===== config.mk =====
export PLATFORM = asap7
export DESIGN_NAME = alu_cmd_sequencer
export DESIGN_NICKNAME = d
export VERILOG_FILES = /design/src/rtl/alu_cmd_sequencer.sv
export SDC_FILE = /design/constraint.sdc
export NUM_CORES = 1
export LEC_CHECK = 0
export ABC_AREA = 1
export BUFFER_PORTS_ARGS = -buffer_cell BUFx2_ASAP7_75t_R
export CAP_MARGIN = 10
export CORE_MARGIN = 1
export CORE_UTILIZATION = 40
export CORNER = TC
export CTS_BUF_LIST = BUFx8_ASAP7_75t_R
export CTS_CLUSTER_SIZE = 25
export DETAILED_ROUTE_END_ITERATION = 8
export PLACE_DENSITY_LB_ADDON = 0.05
export RECOVER_POWER = 50
export SYNTH_ARGS = -nofsm -noshare
export SYNTH_HDL_FRONTEND = slang
export SYNTH_SLANG_ARGS = --single-unit

===== constraint.sdc =====
# times in ps, capacitances in fF
create_clock -name clk -period 300 [get_ports clk]
set_clock_uncertainty 20 [all_clocks]
set_input_delay 75 -clock clk [delete_from_list [all_inputs] [get_ports clk]]
set_output_delay 75 -clock clk [all_outputs]
set_load 0.5 [all_outputs]

===== src/rtl/alu_cmd_sequencer.sv =====
// alu_cmd_sequencer: turns one parallel ALU command into a byte-serial
// ctl/dat stream for the math stage. It then waits, with a bounded timeout,
// for the stage's ready pulse and hands the result back on a valid/ready
// response port.
module alu_cmd_sequencer #(
    parameter int unsigned TIMEOUT = 16
) (
    input  logic        clk,
    input  logic        rst_n,
    input  logic        cmd_valid,
    output logic        cmd_ready,
    input  logic [3:0]  cmd_op,
    input  logic [15:0] cmd_a,
    input  logic [15:0] cmd_b,
    output logic        alu_ctl,
    output logic [7:0]  alu_dat,
    input  logic        alu_ready,
    input  logic [31:0] alu_result,
    output logic        rsp_valid,
    input  logic        rsp_ready,
    output logic [31:0] rsp_result,
    output logic [1:0]  rsp_err
);

    localparam int unsigned CW = (TIMEOUT < 2) ? 1 : $clog2(TIMEOUT + 1);
    // WAIT spans at most TIMEOUT cycles; this is the count seen in the last one.
    localparam logic [CW-1:0] CNT_LAST = CW'(TIMEOUT - 1);

    localparam logic [1:0] ERR_OK      = 2'b00;
    localparam logic [1:0] ERR_ILLEGAL = 2'b01;
    localparam logic [1:0] ERR_TIMEOUT = 2'b10;

    typedef enum logic [2:0] {
        IDLE    = 3'd0,
        SEND_OP = 3'd1,
        SEND_AM = 3'd2,
        SEND_AL = 3'd3,
        SEND_BM = 3'd4,
        SEND_BL = 3'd5,
        WAIT    = 3'd6,
        RESP    = 3'd7
    } state_t;

    state_t         r_state;
    state_t         w_state_n;
    logic [3:0]     r_op;
    logic [15:0]    r_a;
    logic [15:0]    r_b;
    logic [CW-1:0]  r_cnt;
    logic           r_alu_ctl;
    logic [7:0]     r_alu_dat;
    logic [31:0]    r_rsp_result;
    logic [1:0]     r_rsp_err;

    logic           w_accept;
    logic           w_illegal;
    logic           w_rsp_load;
    logic [31:0]    w_rsp_result_n;
    logic [1:0]     w_rsp_err_n;
    logic [3:0]     w_op_n;
    logic [15:0]    w_a_n;
    logic [15:0]    w_b_n;
    logic           w_ctl_n;
    logic [7:0]     w_dat_n;

    assign w_accept  = cmd_valid && (r_state == IDLE);
    assign w_illegal = (cmd_op > 4'd9);

    // Operand view for the next cycle: fresh inputs on acceptance, latched copy otherwise.
    assign w_op_n = w_accept ? cmd_op : r_op;
    assign w_a_n  = w_accept ? cmd_a  : r_a;
    assign w_b_n  = w_accept ? cmd_b  : r_b;

    assign cmd_ready  = (r_state == IDLE);
    assign rsp_valid  = (r_state == RESP);
    assign alu_ctl    = r_alu_ctl;
    assign alu_dat    = r_alu_dat;
    assign rsp_result = r_rsp_result;
    assign rsp_err    = r_rsp_err;

    // State register.
    always_ff @(posedge clk or negedge rst_n) begin
        if (!rst_n) r_state <= IDLE;
        else        r_state <= w_state_n;
    end

    // Next-state logic plus the response value to capture on leaving IDLE/WAIT.
    always_comb begin
        w_state_n      = r_state;
        w_rsp_load     = 1'b0;
        w_rsp_result_n = 32'd0;
        w_rsp_err_n    = ERR_OK;
        case (r_state)
            IDLE: begin
                if (w_accept) begin
                    if (w_illegal) begin
                        w_state_n   = RESP;
                        w_rsp_load  = 1'b1;
                        w_rsp_err_n = ERR_ILLEGAL;
                    end else begin
                        w_state_n = SEND_OP;
                    end
                end
            end
            SEND_OP: begin
                case (r_op)
                    4'd7:    w_state_n = SEND_BM;
                    4'd8:    w_state_n = WAIT;
                    default: w_state_n = SEND_AM;
                endcase
            end
            SEND_AM: w_state_n = SEND_AL;
            // INC_A and ACCUM carry only operand A.
            SEND_AL: w_state_n = (r_op == 4'd6 || r_op == 4'd9) ? WAIT : SEND_BM;
            SEND_BM: w_state_n = SEND_BL;
            SEND_BL: w_state_n = WAIT;
            WAIT: begin
                // A ready pulse in the final counted cycle still wins over timeout.
                if (alu_ready) begin
                    w_state_n      = RESP;
                    w_rsp_load     = 1'b1;
                    w_rsp_result_n = alu_result;
                    w_rsp_err_n    = ERR_OK;
                end else if (r_cnt == CNT_LAST) begin
                    w_state_n   = RESP;
                    w_rsp_load  = 1'b1;
                    w_rsp_err_n = ERR_TIMEOUT;
                end
            end
            RESP: begin
                if (rsp_ready) w_state_n = IDLE;
            end
            default: w_state_n = IDLE;
        endcase
    end

    // Byte to present in the next cycle, chosen by the state about to be entered.
    always_comb begin
        w_ctl_n = 1'b0;
        w_dat_n = 8'h00;
        case (w_state_n)
            SEND_OP: begin
                w_ctl_n = 1'b1;
                w_dat_n = {4'h0, w_op_n};
            end
            SEND_AM: w_dat_n = w_a_n[15:8];
            SEND_AL: w_dat_n = w_a_n[7:0];
            SEND_BM: w_dat_n = w_b_n[15:8];
            SEND_BL: w_dat_n = w_b_n[7:0];
            default: begin
                w_ctl_n = 1'b0;
                w_dat_n = 8'h00;
            end
        endcase
    end

    // Registered ALU stream outputs so ctl/dat line up with the SEND states.
    always_ff @(posedge clk or negedge rst_n) begin
        if (!rst_n) begin
            r_alu_ctl <= 1'b0;
            r_alu_dat <= 8'h00;
        end else begin
            r_alu_ctl <= w_ctl_n;
            r_alu_dat <= w_dat_n;
        end
    end

    // Latch the command on acceptance so the inputs may change while it is serialized.
    always_ff @(posedge clk or negedge rst_n) begin
        if (!rst_n) begin
            r_op <= 4'h0;
            r_a  <= 16'h0000;
            r_b  <= 16'h0000;
        end else if (w_accept) begin
            r_op <= cmd_op;
            r_a  <= cmd_a;
            r_b  <= cmd_b;
        end
    end

    // WAIT cycle counter: zeroed on entry, counts every cycle spent in WAIT.
    always_ff @(posedge clk or negedge rst_n) begin
        if (!rst_n) begin
            r_cnt <= '0;
        end else if (r_state != WAIT && w_state_n == WAIT) begin
            r_cnt <= '0;
        end else if (r_state == WAIT) begin
            r_cnt <= r_cnt + CW'(1);
        end
    end

    // Response holding registers; stay constant while RESP waits for rsp_ready.
    always_ff @(posedge clk or negedge rst_n) begin
        if (!rst_n) begin
            r_rsp_result <= 32'd0;
            r_rsp_err    <= ERR_OK;
        end else if (w_rsp_load) begin
            r_rsp_result <= w_rsp_result_n;
            r_rsp_err    <= w_rsp_err_n;
        end
    end

endmodule


# Word level (Yosys, flattened, before mapping)
# Cells that the tools add are included.
dict set report word_totals {
  out_inout_bits 45
  rom_bits 0
  ff_bits 87
  latchBits 0
  n_memories 0
  elab_cells 62
  ramBits 0
}
dict set report op_classes {
  div 0
  n_mux 27
  magnitude_cmp 1
  reduce_logical 5
  mul 0
  n_addsub 1
  n_eq_ne 19
  bitwise 0
  n_shift 0
}
# op n
set ops {}
lappend ops {{2-to-1 mux 32 bit} 2}
lappend ops {{case mux 8 bit (5 select lines)} 1}
lappend ops {{2-to-1 mux 16 bit} 2}
lappend ops {{case mux 3 bit (8 select lines)} 1}
lappend ops {{== test 3 bit (second input constant)} 7}
lappend ops {{2-to-1 mux 3 bit} 5}
lappend ops {{== test 3 x 2 -> 1 bit (second input constant)} 4}
lappend ops {{2-to-1 mux 5 bit} 2}
lappend ops {{== test 4 x 3 -> 1 bit (second input constant)} 2}
lappend ops {{== test 4 bit (second input constant)} 2}
lappend ops {{2-to-1 mux 1 bit} 7}
lappend ops {{== test 3 x 1 -> 1 bit (second input constant)} 2}
lappend ops {{2-to-1 mux 2 bit} 3}
lappend ops {{case mux 3 bit (2 select lines)} 1}
lappend ops {{adder 5 x 1 -> 5 bit (second input constant)} 1}
lappend ops {{== test 5 x 4 -> 1 bit (second input constant)} 1}
lappend ops {{greater-than comparator 4 bit (second input constant)} 1}
lappend ops {{2-to-1 mux 4 bit} 1}
lappend ops {{case mux 2 bit (2 select lines)} 1}
lappend ops {{zero test 3 bit} 1}
lappend ops {{inequality test 3 bit (second input constant)} 1}
lappend ops {{logical AND 1 bit} 2}
lappend ops {{case mux 1 bit (2 select lines)} 1}
lappend ops {{nonzero test 2 bit} 1}
lappend ops {{logical OR 1 bit} 1}

# Longest topological paths before layout
# Gate-level depths: netlist (run 1).
dict set report depth {
  ltp_word 7
  depth_mapped 11
  mapped_depth_nobuf 10
}

# Worst setup path after synthesis (run 1)
# No wires, ideal clock.
dict set report synth_path {
  kind {register to register}
  from {reg r_state[1]}
  to {reg r_alu_dat[4] (netlist: alu_dat[4])}
  required_ps 251.5
  path_buffers 1
  setup_slack_ps -21.5
  stages_incl_launch_ff 11
  arrival_ps 273.0
  path_cell_list {DFFASRHQNx1 > BUFx6f > NAND2x2 > NOR3x2 > INVx4 > NAND3x2 > NOR2x2 > NAND2x2 > NOR2x2 > NAND2x1 > NAND3x1}
}
dict set report synth_between {
  elab_chain_len 6
}
# element line
set synth_lines {}
lappend synth_lines {{start, declared} 44} ;# state_t r_state;
lappend synth_lines {{start signal, assigned} 84} ;# else r_state <= w_state_n;
lappend synth_lines {{zero test 3 bit} {66, 93}}
lappend synth_lines {{logical AND 1 bit} 66} ;# assign w_accept = cmd_valid && (r_state == IDLE);
lappend synth_lines {{2-to-1 mux 3 bit} 95} ;# if (w_accept) begin
lappend synth_lines {{case mux 3 bit (8 select lines)} 93} ;# case (r_state)
lappend synth_lines {{== test 3 bit, or another cell as far along} 141} ;# case (w_state_n)
lappend synth_lines {{case mux 8 bit (5 select lines) *} 141}
lappend synth_lines {{named net w_dat_n[4]} 64} ;# logic [7:0] w_dat_n;
lappend synth_lines {{end signal, assigned} 164} ;# r_alu_dat <= w_dat_n;
lappend synth_lines {{end, declared} 51} ;# logic [7:0] r_alu_dat;
# The timed path passes the listed nets; every way through them passes the cells marked *.
# A chain may end at the register's enable or synchronous reset.

# Worst setup path after layout (run 1)
dict set report layout_path {
  from {reg r_state[1]}
  to {reg r_rsp_result[4] (netlist: rsp_result[4])}
}
dict set report layout_between {
  elab_chain_len 4
}
# element line
set layout_lines {}
lappend layout_lines {{zero test 3 bit} {66, 93}}
lappend layout_lines {{logical AND 1 bit} 66}
lappend layout_lines {{2-to-1 mux 1 bit} 95}
lappend layout_lines {{case mux 1 bit (2 select lines)} 93}
lappend layout_lines {{end signal, assigned} 198} ;# r_rsp_result <= w_rsp_result_n;
lappend layout_lines {{end, declared} 52} ;# logic [31:0] r_rsp_result;
# Parallel ways exist; a longest one is shown, timed or not.

==> results of run 1 <==
[layout make-up]
type,count,area (um2)
clock buffers,10,1.75
fillers,843,67.8
flip-flops and latches,87,33.0
multi-input cells,224,25.4
inverters,72,3.31
clock inverters,6,0.554
well taps,92,2.68
tie cells,87,3.81
repair buffers,195,16.6
[flip-flops by register name, indices dropped and copies added (netlist names)]
| register | count |
|---|---|
| r_b | 16 |
| r_op | 4 |
| rsp_result | 32 |
| rsp_err | 2 |
| alu_ctl | 1 |
| alu_dat | 8 |
| r_state | 3 |
| r_a | 16 |
| r_cnt | 5 |
[cells by family (layout without fill, tap and decap cells)]
kind of cell	after synthesis	count (layout)	synth area share
AOI/OAI and AO/OA	102	102	0.178
xor gates and xnor gates	1	1	0.00255
buffers and inverters	92	283	0.0809
DFF	87	87	0.524
other	1	87	0.000695
and+or+nand+nor	121	121	0.213
[worst max-delay path, stage by stage (launching register included)]
cell                     delay (ps)
DFFASRHQNx1_ASAP7_75t_R          66
BUFx3_ASAP7_75t_R                27
NAND2x2_ASAP7_75t_R              17
NOR3x2_ASAP7_75t_R               25
NAND3x2_ASAP7_75t_R              41
INVx2_ASAP7_75t_R                19
NOR2x2_ASAP7_75t_R               28
BUFx6f_ASAP7_75t_R               27
AO32x1_ASAP7_75t_R               26
[repair_timing]
item | 4_1_cts | 5_1_grt
setup endpoints to repair | 50 | 53
setup buffers | 6 | 8
gates cloned | 3 | 1
gates resized for setup | 14 | 12
pin swaps | 12 | 18
[layout by cell type (no fill, tap or decap), drive strengths merged]
cell       netlist  layout
INV             72      78
AO31             1       1
AO22             7       7
AOI22            2       2
OAI22            3       3
OAI21            6       6
OA21             1       1
AO32            33      33
TIEHI            1      87
BUF             20     205
AOI21           11      11
AO21            37      37
XNOR2            1       1
NOR3            12      12
NAND3           11      11
AOI211           1       1
AND3             2       2
AND2             2       2
DFFASRHQN       87      87
NAND2           30      30
OR2              2       2
NOR2            62      62
[worst min-delay path by stage]
stage / from / to / slack, ps / cells after the start
floorplan: rst_n / alu_ctl / 34 / 0
global placement: r_cnt[4] / r_cnt[4] / 38 / 1
detailed placement: r_cnt[4] / r_cnt[4] / 38 / 1
CTS: rst_n / rsp_result[13] / 4 / 1
global route: rst_n / rsp_result[10] / 15 / 1
finish: rst_n / rsp_result[13] / 14 / 1
[power groups by stage]
stage	Sequential [mW]	Combinational, mW	Clock, mW
finish	0.610	1.15	0.254
global route	0.617	1.21	0.269
global placement	0.624	1.03	0
floorplan	0.618	0.726	0
CTS	0.614	1.09	0.257
detailed placement	0.625	1.04	0
[metal layers]
metal	vias to the layer above	global-route usage	wire, um
M1	1779	-	-
M2	2535	0.186	547
M3	240	0.158	661
M4	58	0.0238	114
M5	0	0.0313	55
M6	0	0	0
M7	-	0	0
[synthesized netlist by cell type, drive strengths merged]
cell type / n / area [um2]
TIEHI: 1 / 0.0437
NOR2: 62 / 5.66
OA21: 1 / 0.102
AOI211: 1 / 0.175
AO32: 33 / 3.85
XNOR2: 1 / 0.160
OAI22: 3 / 0.437
AOI21: 11 / 1.28
AND2: 2 / 0.175
NAND3: 11 / 2.29
BUF: 20 / 1.79
INV: 72 / 3.30
OAI21: 6 / 0.700
AOI22: 2 / 0.292
AO22: 7 / 0.919
AND3: 2 / 0.175
OR2: 2 / 0.175
AO21: 37 / 3.24
AO31: 1 / 0.233
NOR3: 12 / 2.19
NAND2: 30 / 2.74
DFFASRHQN: 87 / 33.0
[per-stage QoR]
stage	power, mW	setup WS [ps]
2_1_floorplan	1.34	-20.9
3_3_place_gp	1.66	-30.4
3_5_place_dp	1.67	-34.2
4_1_cts	1.96	-23.5
5_1_grt	2.10	-30.6
6_report	2.01	-20.0
==> metrics.md, run 1 <==
| Metric | Value |
|---|---|
| CP Launch Type | register |
| Arrival time worst endpoint | 335 ps |
| Hold-fix buffers at CTS | 0 |
| Via density per instance | a little under 6 |
| Time the final worst path needs with I/O delays and setup | between 300 and 400 ps |
| Standard-cell row count | 46 |
| Class of the most critical hold timing path | input port to async pin |
| Core Util, Final | 0.562 |
| Effective utilization at floorplan | 0.406 |
| Total length of routed wires | 1380 um |
| Antenna violation net count after detailed routing | 0 |
| Maximum ir drop on the vdd rail | roughly 6400 uV |
| Share of power burned in the clock network | 0.126 |
| Post-synthesis area per instance | ~0.16 um2 |
| Tightest hold margin | approximately 14 ps |
| Y dimension of the die | 14.5 um |
| Worst setup path class | register to register |
| Final max-slew violation count | 0 |
| Internal power contribution | 1.22 mW |
| Maximum level of the CTS H-tree | 3 |
| Syn. warnings | 1 |
| Drt first-iter violations | 75 |
| Placed Cells incl. Taps | about 740 |
| Worst endpoint required time | ~310 ps |
| Number of buffers added on ports | 117 |
| Logic pwr share | 0.571 |
| Filler-free cell count of the finished design | ~770 |
| Headroom to the max-slew limit | 0.484 |
| Final standard cell area without fillers | 87.1 um2 |
| Critical path destination | rsp_result[4] |
| Net switching share of the total power | 0.392 |
| TritonCTS clock tree | done |
| Estimated wirelength of the detail-placed design | 1030 um |
| Violated checks | setup timing |
| TritonRoute pass-1 iters | 3 |
| Register-to-register path setup slack | -20 ps |
| R2R Path Start | r_state[1] |
| Hold Vio Cnt, Final | 0 |
| Status | complete, but fails checks |
| Area delta synth->final | 38.5% |
| Depth of the worst register-to-register path | 8 |
| Unrepaired setup endpoints after global routing | yes |
| Count of endpoints failing setup in the final report | 51 |
| Insertion delay to the later sink of the worst-skew pair | 54 ps |
| Remaining routing DRC violations | 0 |
| Max frequency | approximately 3.1 GHz |
| Via count of the first global-routing pass | around 4500 |
| Via total after detailed routing | 4612 |
| Number of nets in the final layout | 749 |
| Final setup slack of the worst path | -20.0 ps |
| Aggregate global routing overflow | 0 |
| Cts bufs inserted | 9 |
| CTS root buf | BUFx8_ASAP7_75t_R |
| Fraction of power consumed by sequential logic | 0.303 |
| Standard cell core area | between 150 and 200 um2 |
| Clock-pin slew reported for the worst setup and hold paths after clock tree synthesis | 18 ps |
| Worst Tran Pin Value | ~170 ps |
| Critical path peak fanout | 7 |
| Avg WL per Cell | 1.78 um |
| Pin count of the biggest net entering global routing | 40 |
| CP endpoint kind | register |
| Total global routing track utilization | 0.0814 |
| Total cell area at the placement stage | 82.1 um2 |
| Critical path origin | r_state[1] |
| Sequential element share of the synthesized area | 0.524 |
| Combined area of all synthesized cells | 62.9 um2 |
| Count of max-cap constraint violations | 0 |
| TritonCTS sink count | 87 |
| First-pass GRT wire length | 2190 um |
| Full die area | approximately 210 um2 |
| Share of post-route cells with drive strength above 1 | 0.355 |
| Die width | 14.5 um |
| Portion of the clock cycle consumed by the worst path in the final layout | 1.07 |
| Worst-case clock buffer depth | 2 |
| Final weighted congestion in routability-driven placement | 0.555 |
| Distinct cell type count after synthesis | 33 |
| Pwr dens | between 20000 and 25000 mW/mm2 |
| Syn Inst Count | around 400 |
| Top-level I/O count | 118 |
| Worst reg2reg path endpoint | rsp_result[4] |
| Setup TNS | -771 ps |
| Net switching power figure | 0.790 mW |
| Pleak | roughly 60 nW |
| Synthesized flop and latch total | 87 |
| N_diodes | 0 |
Power figures use the tool's default switching activity.
==> run 2: changes to the inputs <==
- ABC_AREA: 1 -> unset
- CTS_CLUSTER_SIZE: 25 -> 40
==> run 2 against run 1 <==
  * The flow still finishes with violations (setup timing)
  * Total power decreased by 2.0%
  * Maximum frequency shrank 3.1%
  * Count of clock-buffer cells in the layout unchanged
  * Largest cell class unchanged
  * Highest routed layer unchanged
==> metrics.md, run 2 <==
| Metric | Value |
|---|---|
| Standard cell core area | 144 um2 (was 155 um2) |
| Status | complete, but fails checks (unchanged) |
| Maximum level of the CTS H-tree | 3 (unchanged) |
| Syn. warnings | 1 (unchanged) |
| Top-level I/O count | 118 (unchanged) |
| Pin count of the biggest net entering global routing | 35 (was 40) |
| Final max-slew violation count | 0 (unchanged) |
| Cell with the most instances after synthesis | DFFASRHQNx1_ASAP7_75t_R (unchanged) |
| Antenna violation net count after detailed routing | 0 (unchanged) |
| Aggregate global routing overflow | 0 (unchanged) |
| Critical path peak fanout | 6 (was 7) |
| Ranking of synthesized cells by instance count | DFFASRHQNx1_ASAP7_75t_R, INVx1_ASAP7_75t_R, AO32x1_ASAP7_75t_R (was DFFASRHQNx1_ASAP7_75t_R, INVx1_ASAP7_75t_R, NOR2x1_ASAP7_75t_R) |
| Syn Inst Count | 380 (was 404) |
| Biggest area consumer among synthesized cells | DFFASRHQNx1_ASAP7_75t_R (unchanged) |
| Estimated wirelength of the detail-placed design | 1010 um (was 1030 um) |
| Final weighted congestion in routability-driven placement | 0.537 (was 0.555) |
| Total length of routed wires | 1420 um (was 1380 um) |
| Remaining routing DRC violations | 0 (unchanged) |
| Total global routing track utilization | 0.0887 (was 0.0814) |
| Most common cell after layout, fill and taps aside | BUFx2_ASAP7_75t_R (unchanged) |
| Placed Cells incl. Taps | 713 (was 739) |
| Cells traversed along the worst timing path | BUFx6f -> INVx2 -> OR4x2 -> BUFx3 -> BUFx6f -> NAND2x1 -> OA21x2 -> AND3x1 -> AO211x2 (was BUFx3 -> NAND2x2 -> NOR3x2 -> NAND3x2 -> INVx2 -> NOR2x2 -> BUFx6f -> AO32x1) |
| Violated checks | setup timing (unchanged) |
| Maximum ir drop on the vdd rail | 6550 uV (was 6390 uV) |
| Leading cell types by total area after synthesis | DFFASRHQNx1_ASAP7_75t_R, AO32x1_ASAP7_75t_R, OA21x2_ASAP7_75t_R (was DFFASRHQNx1_ASAP7_75t_R, NOR2x1_ASAP7_75t_R, AO32x1_ASAP7_75t_R) |
| Worst-case clock buffer depth | 2 (unchanged) |
| Cts bufs inserted | 9 (unchanged) |
| CP Launch Type | register (unchanged) |
| Time the final worst path needs with I/O delays and setup | 330 ps (was 320 ps) |
| Total Power Consumption | 1.97 mW (was 2.01 mW) |
| N_diodes | 0 (unchanged) |
| Worst setup path class | register to register (unchanged) |
| R2R Path Start | r_state[2] (was r_state[1]) |
| First-pass GRT wire length | 2210 um (was 2190 um) |
| Via total after detailed routing | 4749 (was 4612) |
| Via count of the first global-routing pass | 4635 (was 4488) |
| Via density per instance | 6.37 (was 5.97) |
| Clock-pin slew reported for the worst setup and hold paths after clock tree synthesis | 18 ps (about the same) |
| Insertion delay to the later sink of the worst-skew pair | 55 ps (was 54 ps) |
| Count of max-cap constraint violations | 0 (unchanged) |
| Critical path origin | r_state[2] (was r_state[1]) |
| Master of the slowest instance on the critical path | DFFASRHQNx1_ASAP7_75t_R (unchanged) |
| Worst endpoint required time | 317 ps (was 315 ps) |
| CTS root buf | BUFx8_ASAP7_75t_R (unchanged) |
| Worst Tran Pin Value | 160 ps (was 165 ps) |
| Sequential element share of the synthesized area | 0.555 (was 0.524) |
| Distinct cell type count after synthesis | 34 (was 33) |
| Fillcell total | 817 (was 843) |
| Effective utilization at floorplan | 0.412 (was 0.406) |
| Standard-cell row count | 44 (was 46) |
| Dominant synthesized flop cell | DFFASRHQNx1_ASAP7_75t_R (unchanged) |
| Leading cell types in the layout, fill and taps excluded | BUFx2_ASAP7_75t_R, DFFASRHQNx1_ASAP7_75t_R, TIEHIx1_ASAP7_75t_R (unchanged) |
| Critical path's most frequent cell | BUFx6f_ASAP7_75t_R |
| TritonCTS clock tree | done (unchanged) |
| TritonCTS sink count | 87 (unchanged) |
| Unrepaired setup endpoints after global routing | yes (unchanged) |
| Full die area | 201 um2 (was 211 um2) |
| Final setup slack of the worst path | -30.1 ps (was -20.0 ps) |
| Share of synthesized flip-flops with an asynchronous set or reset | 1.00 (unchanged) |
| Register-to-register path setup slack | -30 ps (was -20 ps) |
| Class of the most critical hold timing path | input port to async pin (unchanged) |
| Portion of the clock cycle consumed by the worst path in the final layout | 1.10 (was 1.07) |
| Post-synthesis area per instance | 0.156 um2 (about the same) |
| TritonRoute pass-1 iters | 4 (was 3) |
| Max reg flops | 32 (unchanged) |
| Y dimension of the die | 14.2 um (was 14.5 um) |
| Count of endpoints failing setup in the final report | 16 (was 51) |
| Area delta synth->final | 41.4% (was 38.5%) |
| Combined area of all synthesized cells | 59.4 um2 (was 62.9 um2) |
| Area fraction of the dominant cell type after synthesis | 0.555 (was 0.524) |
| Headroom to the max-slew limit | 0.499 (was 0.484) |
| Hold Vio Cnt, Final | 0 (unchanged) |
| Filler-free cell count of the finished design | 745 (was 773) |
| Pleak | 60.4 nW (was 60.2 nW) |
| Depth of the worst register-to-register path | 9 (was 8) |
| CP max stage delay | 63 ps (was 66 ps) |
| Placement Setup Slack | -32.9 ps (was -34.2 ps) |
| Pwr dens | 23500 mW/mm2 (was 23100 mW/mm2) |
| Arrival time worst endpoint | 347 ps (was 335 ps) |
| Number of nets in the final layout | 725 (was 749) |
| Worst reg2reg path endpoint | alu_dat[0] (was rsp_result[4]) |
| Avg WL per Cell | 1.91 um (was 1.78 um) |
| Die width | 14.2 um (was 14.5 um) |
| Synthesized flop and latch total | 87 (unchanged) |
| Max frequency | 3.03 GHz (was 3.13 GHz) |
| Drt first-iter violations | 122 (was 75) |
| Number of buffers added on ports | 117 (unchanged) |
| CP endpoint kind | register (unchanged) |
| Share of post-route cells with drive strength above 1 | 0.434 (was 0.355) |
==> run 2: cell count changes in the layout (fill, tap and decap cells not counted), sizes merged, moves of 7 or more <==
cell | previous run | this run
AOI21 | 11 | 4
AO21 | 37 | 12
AND4 | 0 | 8
NOR2 | 62 | 9
NAND3 | 11 | 0
INV | 78 | 65
AND3 | 2 | 19
OA21 | 1 | 36
NOR3 | 12 | 1
AO22 | 7 | 0
NAND2 | 30 | 37
AO32 | 33 | 42
OR3 | 0 | 8
==> run 2: cell families after synthesis <==
logic type             count (synthesis)  synth area share
other                                  1          0.000736
AND/OR/NAND/NOR                      100             0.156
flip-flops                            87             0.555
AO/OA/AOI/OAI                        108             0.209
buffers and inverters                 83            0.0768
XOR/XNOR                               1           0.00270
==> run 2: final cells by class <==
cell class,instances,area [um2],area share
sequential,87,33.0,0.393
multi-input combinational,209,22.8,0.271
timing repair buffer,199,17.0,0.202
tie,87,3.81,0.0453
inverter,59,2.68,0.0319
tap,88,2.57,0.0305
clock buffer,10,1.75,0.0208
clock inverter,6,0.437,0.00521
==> run 2: per-layer routing <==
metal | vias up | track usage | wire length (um)
M7 | - | 0 | 0
M6 | 0 | 0 | 0
M5 | 0 | 0.0418 | 106
M4 | 100 | 0.0297 | 124
M3 | 262 | 0.164 | 648
M2 | 2600 | 0.203 | 542
M1 | 1787 | - | -
==> run 2: power by group <==
part | switching (mW) | total [mW] | internal (mW)
Sequential | 0.0630 | 0.612 | 0.549
Clock | 0.124 | 0.245 | 0.121
Combinational | 0.495 | 1.12 | 0.621
Total | 0.682 | 1.97 | 1.29
==> run 2: worst max-delay path, delay by kind of cell (launching register included) <==
| family | cells | cell delay [ps] |
|---|---|---|
| flops | 1 | 63 |
| buf+inv | 4 | 83 |
| simple gates | 3 | 95 |
| compound gates | 2 | 48 |
==> run 2: worst max path at each step <==
stage	end	slack [ps]	cells after the start
after detailed placement	alu_dat[1]	-33	7
after global routing	alu_dat[1]	-34	9
after floorplan	alu_dat[0]	-31	8
after CTS	alu_dat[2]	-27	9
after global placement	r_cnt[4]	-30	7
final	alu_dat[0]	-30	9
==> run 2: what timing repair did <==
item | CTS | global route
hold buffers | 0 | 0
endpoints found under the setup margin | 55 | 38
setup buffers | 7 | 3
gates cloned | 5 | 2
resized for setup | 26 | 15
endpoints found under the hold margin | 0 | 0
pin swaps | 6 | 4
==> run 2: through the flow <==
step / utilization / cell area, um2 / TNS [ps] / hold WS, ps
after floorplan: - / 63.2 / -247 / 33.8
after global placement: 0.546 / 78.8 / -783 / 47.2
after detailed placement: 0.546 / 78.8 / -860 / 47.0
after CTS: 0.577 / 83.4 / -307 / 3.05
after global routing: 0.582 / 84.0 / -420 / 11.9
final: 0.582 / 84.0 / -314 / 11.4
==> run 3: changes to the inputs <==
- SETUP_SLACK_MARGIN: unset -> 5.0
==> run 3 against run 2 <==
  * The flow still finishes with violations (setup timing)
  * Total power increased by 4.6%
  * Flip-flop and latch count unchanged
  * Design area increased by 2.4%
  * Largest cell class unchanged
  * Largest power group unchanged
==> metrics.md, run 3 (same netlist as run 2, synthesis figures left out) <==
| Metric | Value |
|---|---|
| Cells traversed along the worst timing path | BUFx3 -> NOR2x2 -> AND2x4 -> AOI211x1 -> INVx4 -> BUFx6f -> AND5x2 -> AO21x1 -> AO211x2 (was BUFx6f -> INVx2 -> OR4x2 -> BUFx3 -> BUFx6f -> NAND2x1 -> OA21x2 -> AND3x1 -> AO211x2) |
| Via count of the first global-routing pass | 4621 (was 4635) |
| Y dimension of the die | 14.2 um (unchanged) |
| Antenna violation net count after detailed routing | 0 (unchanged) |
| Time the final worst path needs with I/O delays and setup | 333 ps (was 330 ps) |
| Placed Cells incl. Taps | 712 (was 713) |
| Highest layer used for signal routing | M5 (unchanged) |
| Status | complete, but fails checks (unchanged) |
| Top cell family by delay on the critical path | flip-flops (was simple AND/OR/NAND/NOR gates) |
| Count of max-cap constraint violations | 0 (unchanged) |
| Via density per instance | 6.57 (was 6.37) |
| Filler-free cell count of the finished design | 755 (was 745) |
| Worst Tran Pin Value | 158 ps (was 160 ps) |
| Cts bufs inserted | 9 (unchanged) |
| Drt first-iter violations | 129 (was 122) |
| Insertion delay to the later sink of the worst-skew pair | 54 ps (was 55 ps) |
| CTS root buf | BUFx8_ASAP7_75t_R (unchanged) |
| Max frequency | 3.00 GHz (was 3.03 GHz) |
| Final max-slew violation count | 0 (unchanged) |
| Maximum ir drop on the vdd rail | 7200 uV (was 6550 uV) |
| Effective utilization at floorplan | 0.412 (unchanged) |
| Hold-fix buffers at CTS | 0 (unchanged) |
| Top-level I/O count | 118 (unchanged) |
| Leading cell types in the layout, fill and taps excluded | BUFx2_ASAP7_75t_R, DFFASRHQNx1_ASAP7_75t_R, TIEHIx1_ASAP7_75t_R (unchanged) |
| Hold Vio Cnt, Final | 0 (unchanged) |
| CP endpoint kind | register (unchanged) |
| Worst-case clock buffer depth | 2 (unchanged) |
| Sum of M3 wire segment lengths after detailed routing | 673 um (was 648 um) |
| Critical path peak fanout | 7 (was 6) |
| TritonCTS clock tree | done (unchanged) |
| CP max stage delay | 82 ps (was 63 ps) |
| Number of nets in the final layout | 736 (was 725) |
| Aggregate global routing overflow | 0 (unchanged) |
| Worst endpoint required time | 316 ps (was 317 ps) |
| Pwr dens | 24000 mW/mm2 (was 23500 mW/mm2) |
| Total global routing track utilization | 0.0891 (was 0.0887) |
| Clock-pin slew reported for the worst setup and hold paths after clock tree synthesis | 17 ps (was 18 ps) |
| Violated checks | setup timing (unchanged) |
| Worst setup path class | register to register (unchanged) |
| M2 layer wirelength in the final routing | 553 um (was 542 um) |
| Final weighted congestion in routability-driven placement | 0.538 (was 0.537) |
| Bufs and invs on worst path | 3 (was 4) |
| Most common cell after layout, fill and taps aside | BUFx2_ASAP7_75t_R (unchanged) |
| Arrival time worst endpoint | 350 ps (was 347 ps) |
| CP Launch Type | register (unchanged) |
| Standard-cell row count | 44 (unchanged) |
| Total length of routed wires | 1480 um (was 1420 um) |
| Core Util, Final | 0.596 (was 0.582) |
| Estimated wirelength of the detail-placed design | 1010 um (about the same) |
| Setup TNS | -889 ps (was -314 ps) |
| Max reg flops | 32 (unchanged) |
| Count of endpoints failing setup in the final report | 50 (was 16) |
| Headroom to the max-slew limit | 0.506 (was 0.499) |
| Die width | 14.2 um (unchanged) |
| Maximum level of the CTS H-tree | 3 (unchanged) |
| Standard cell core area | 144 um2 (unchanged) |
| Avg WL per Cell | 1.96 um (was 1.91 um) |
| Unrepaired setup endpoints after global routing | yes (unchanged) |
| First-pass GRT wire length | 2230 um (was 2210 um) |
| Class of the most critical hold timing path | input port to async pin (unchanged) |
| Via total after detailed routing | 4960 (was 4749) |
| TritonRoute pass-1 iters | 3 (was 4) |
| N_diodes | 0 (unchanged) |
| Pin count of the biggest net entering global routing | 35 (unchanged) |
| Number of buffers added on ports | 117 (unchanged) |
| Master of the slowest instance on the critical path | DFFASRHQNx1_ASAP7_75t_R (unchanged) |
| Remaining routing DRC violations | 0 (unchanged) |
| Full die area | 201 um2 (unchanged) |
| Final setup slack of the worst path | -33.2 ps (was -30.1 ps) |
| Total length of routed M4 wires | 145 um (was 124 um) |
| Pleak | 64.4 nW (was 60.4 nW) |
| Share of post-route cells with drive strength above 1 | 0.445 (was 0.434) |
| Area delta synth->final | 44.8% (was 41.4%) |
| Portion of the clock cycle consumed by the worst path in the final layout | 1.11 (was 1.10) |
| TritonCTS sink count | 87 (unchanged) |
==> run 3: cell count changes in the layout (fill, tap and decap cells not counted), moves of 3 or more <==
cell	change
BUFx12f_ASAP7_75t_R	+4
BUFx2_ASAP7_75t_R	-3
BUFx3_ASAP7_75t_R	+5
BUFx6f_ASAP7_75t_R	+4
==> run 3: where the power goes <==
part | switching [mW] | leakage [nW] | internal (mW)
registers | 0.0660 | 15.2 | 0.549
clock network | 0.118 | 2.48 | 0.108
logic | 0.528 | 46.7 | 0.695
total | 0.712 | 64.4 | 1.35
==> run 3: cell type report <==
cell class / instances / area, um2
fill: 822 / 58.3
sequential: 87 / 33.0
multi-input combinational: 211 / 23.2
timing repair buffer: 208 / 18.7
tie: 87 / 3.81
inverter: 59 / 2.74
tap: 88 / 2.57
clock buffer: 9 / 1.57
clock inverter: 6 / 0.365
==> run 3: worst paths after layout <==
check	start	to	slack (ps)	cells past startpoint
max in group asynchronous	rst_n	r_b[3]	118	2
worst max register to register	r_state[2]	alu_dat[1]	-33	9
worst min register to register	r_a[13]	r_a[13]	47	2
min in group clk	cmd_a[2]	r_a[2]	21	2
worst min-delay path	rst_n	r_b[2]	12	1
worst max-delay path	r_state[2]	alu_dat[1]	-33	9
==> run 3: per-stage QoR <==
step	worst slack (ps)	total power, mW	hold slack [ps]	cell area (um2)
3_3_place_gp	-29.9	1.63	47.2	78.7
3_5_place_dp	-31.5	1.64	47.0	78.7
6_report	-33.2	2.06	12.0	86.0
4_1_cts	-28.4	1.95	4.99	83.1
2_1_floorplan	-30.8	1.29	33.8	63.2
5_1_grt	-43.5	2.14	13.6	86.0
==> run 3: repair_timing <==
| item | 4_1_cts | 5_1_grt |
|---|---|---|
| gates resized for setup | 25 | 42 |
| gates cloned | 4 | 5 |
| setup buffers | 10 | 11 |
| pin swaps | 12 | 44 |
| setup endpoints to repair | 55 | 57 |
==> run 3: layer usage <==
metal	global-route usage	vias to the layer above
M1	-	1811
M2	0.201	2726
M3	0.169	321
M4	0.0269	102
M5	0.0433	0
M6	0	0
M7	0	-
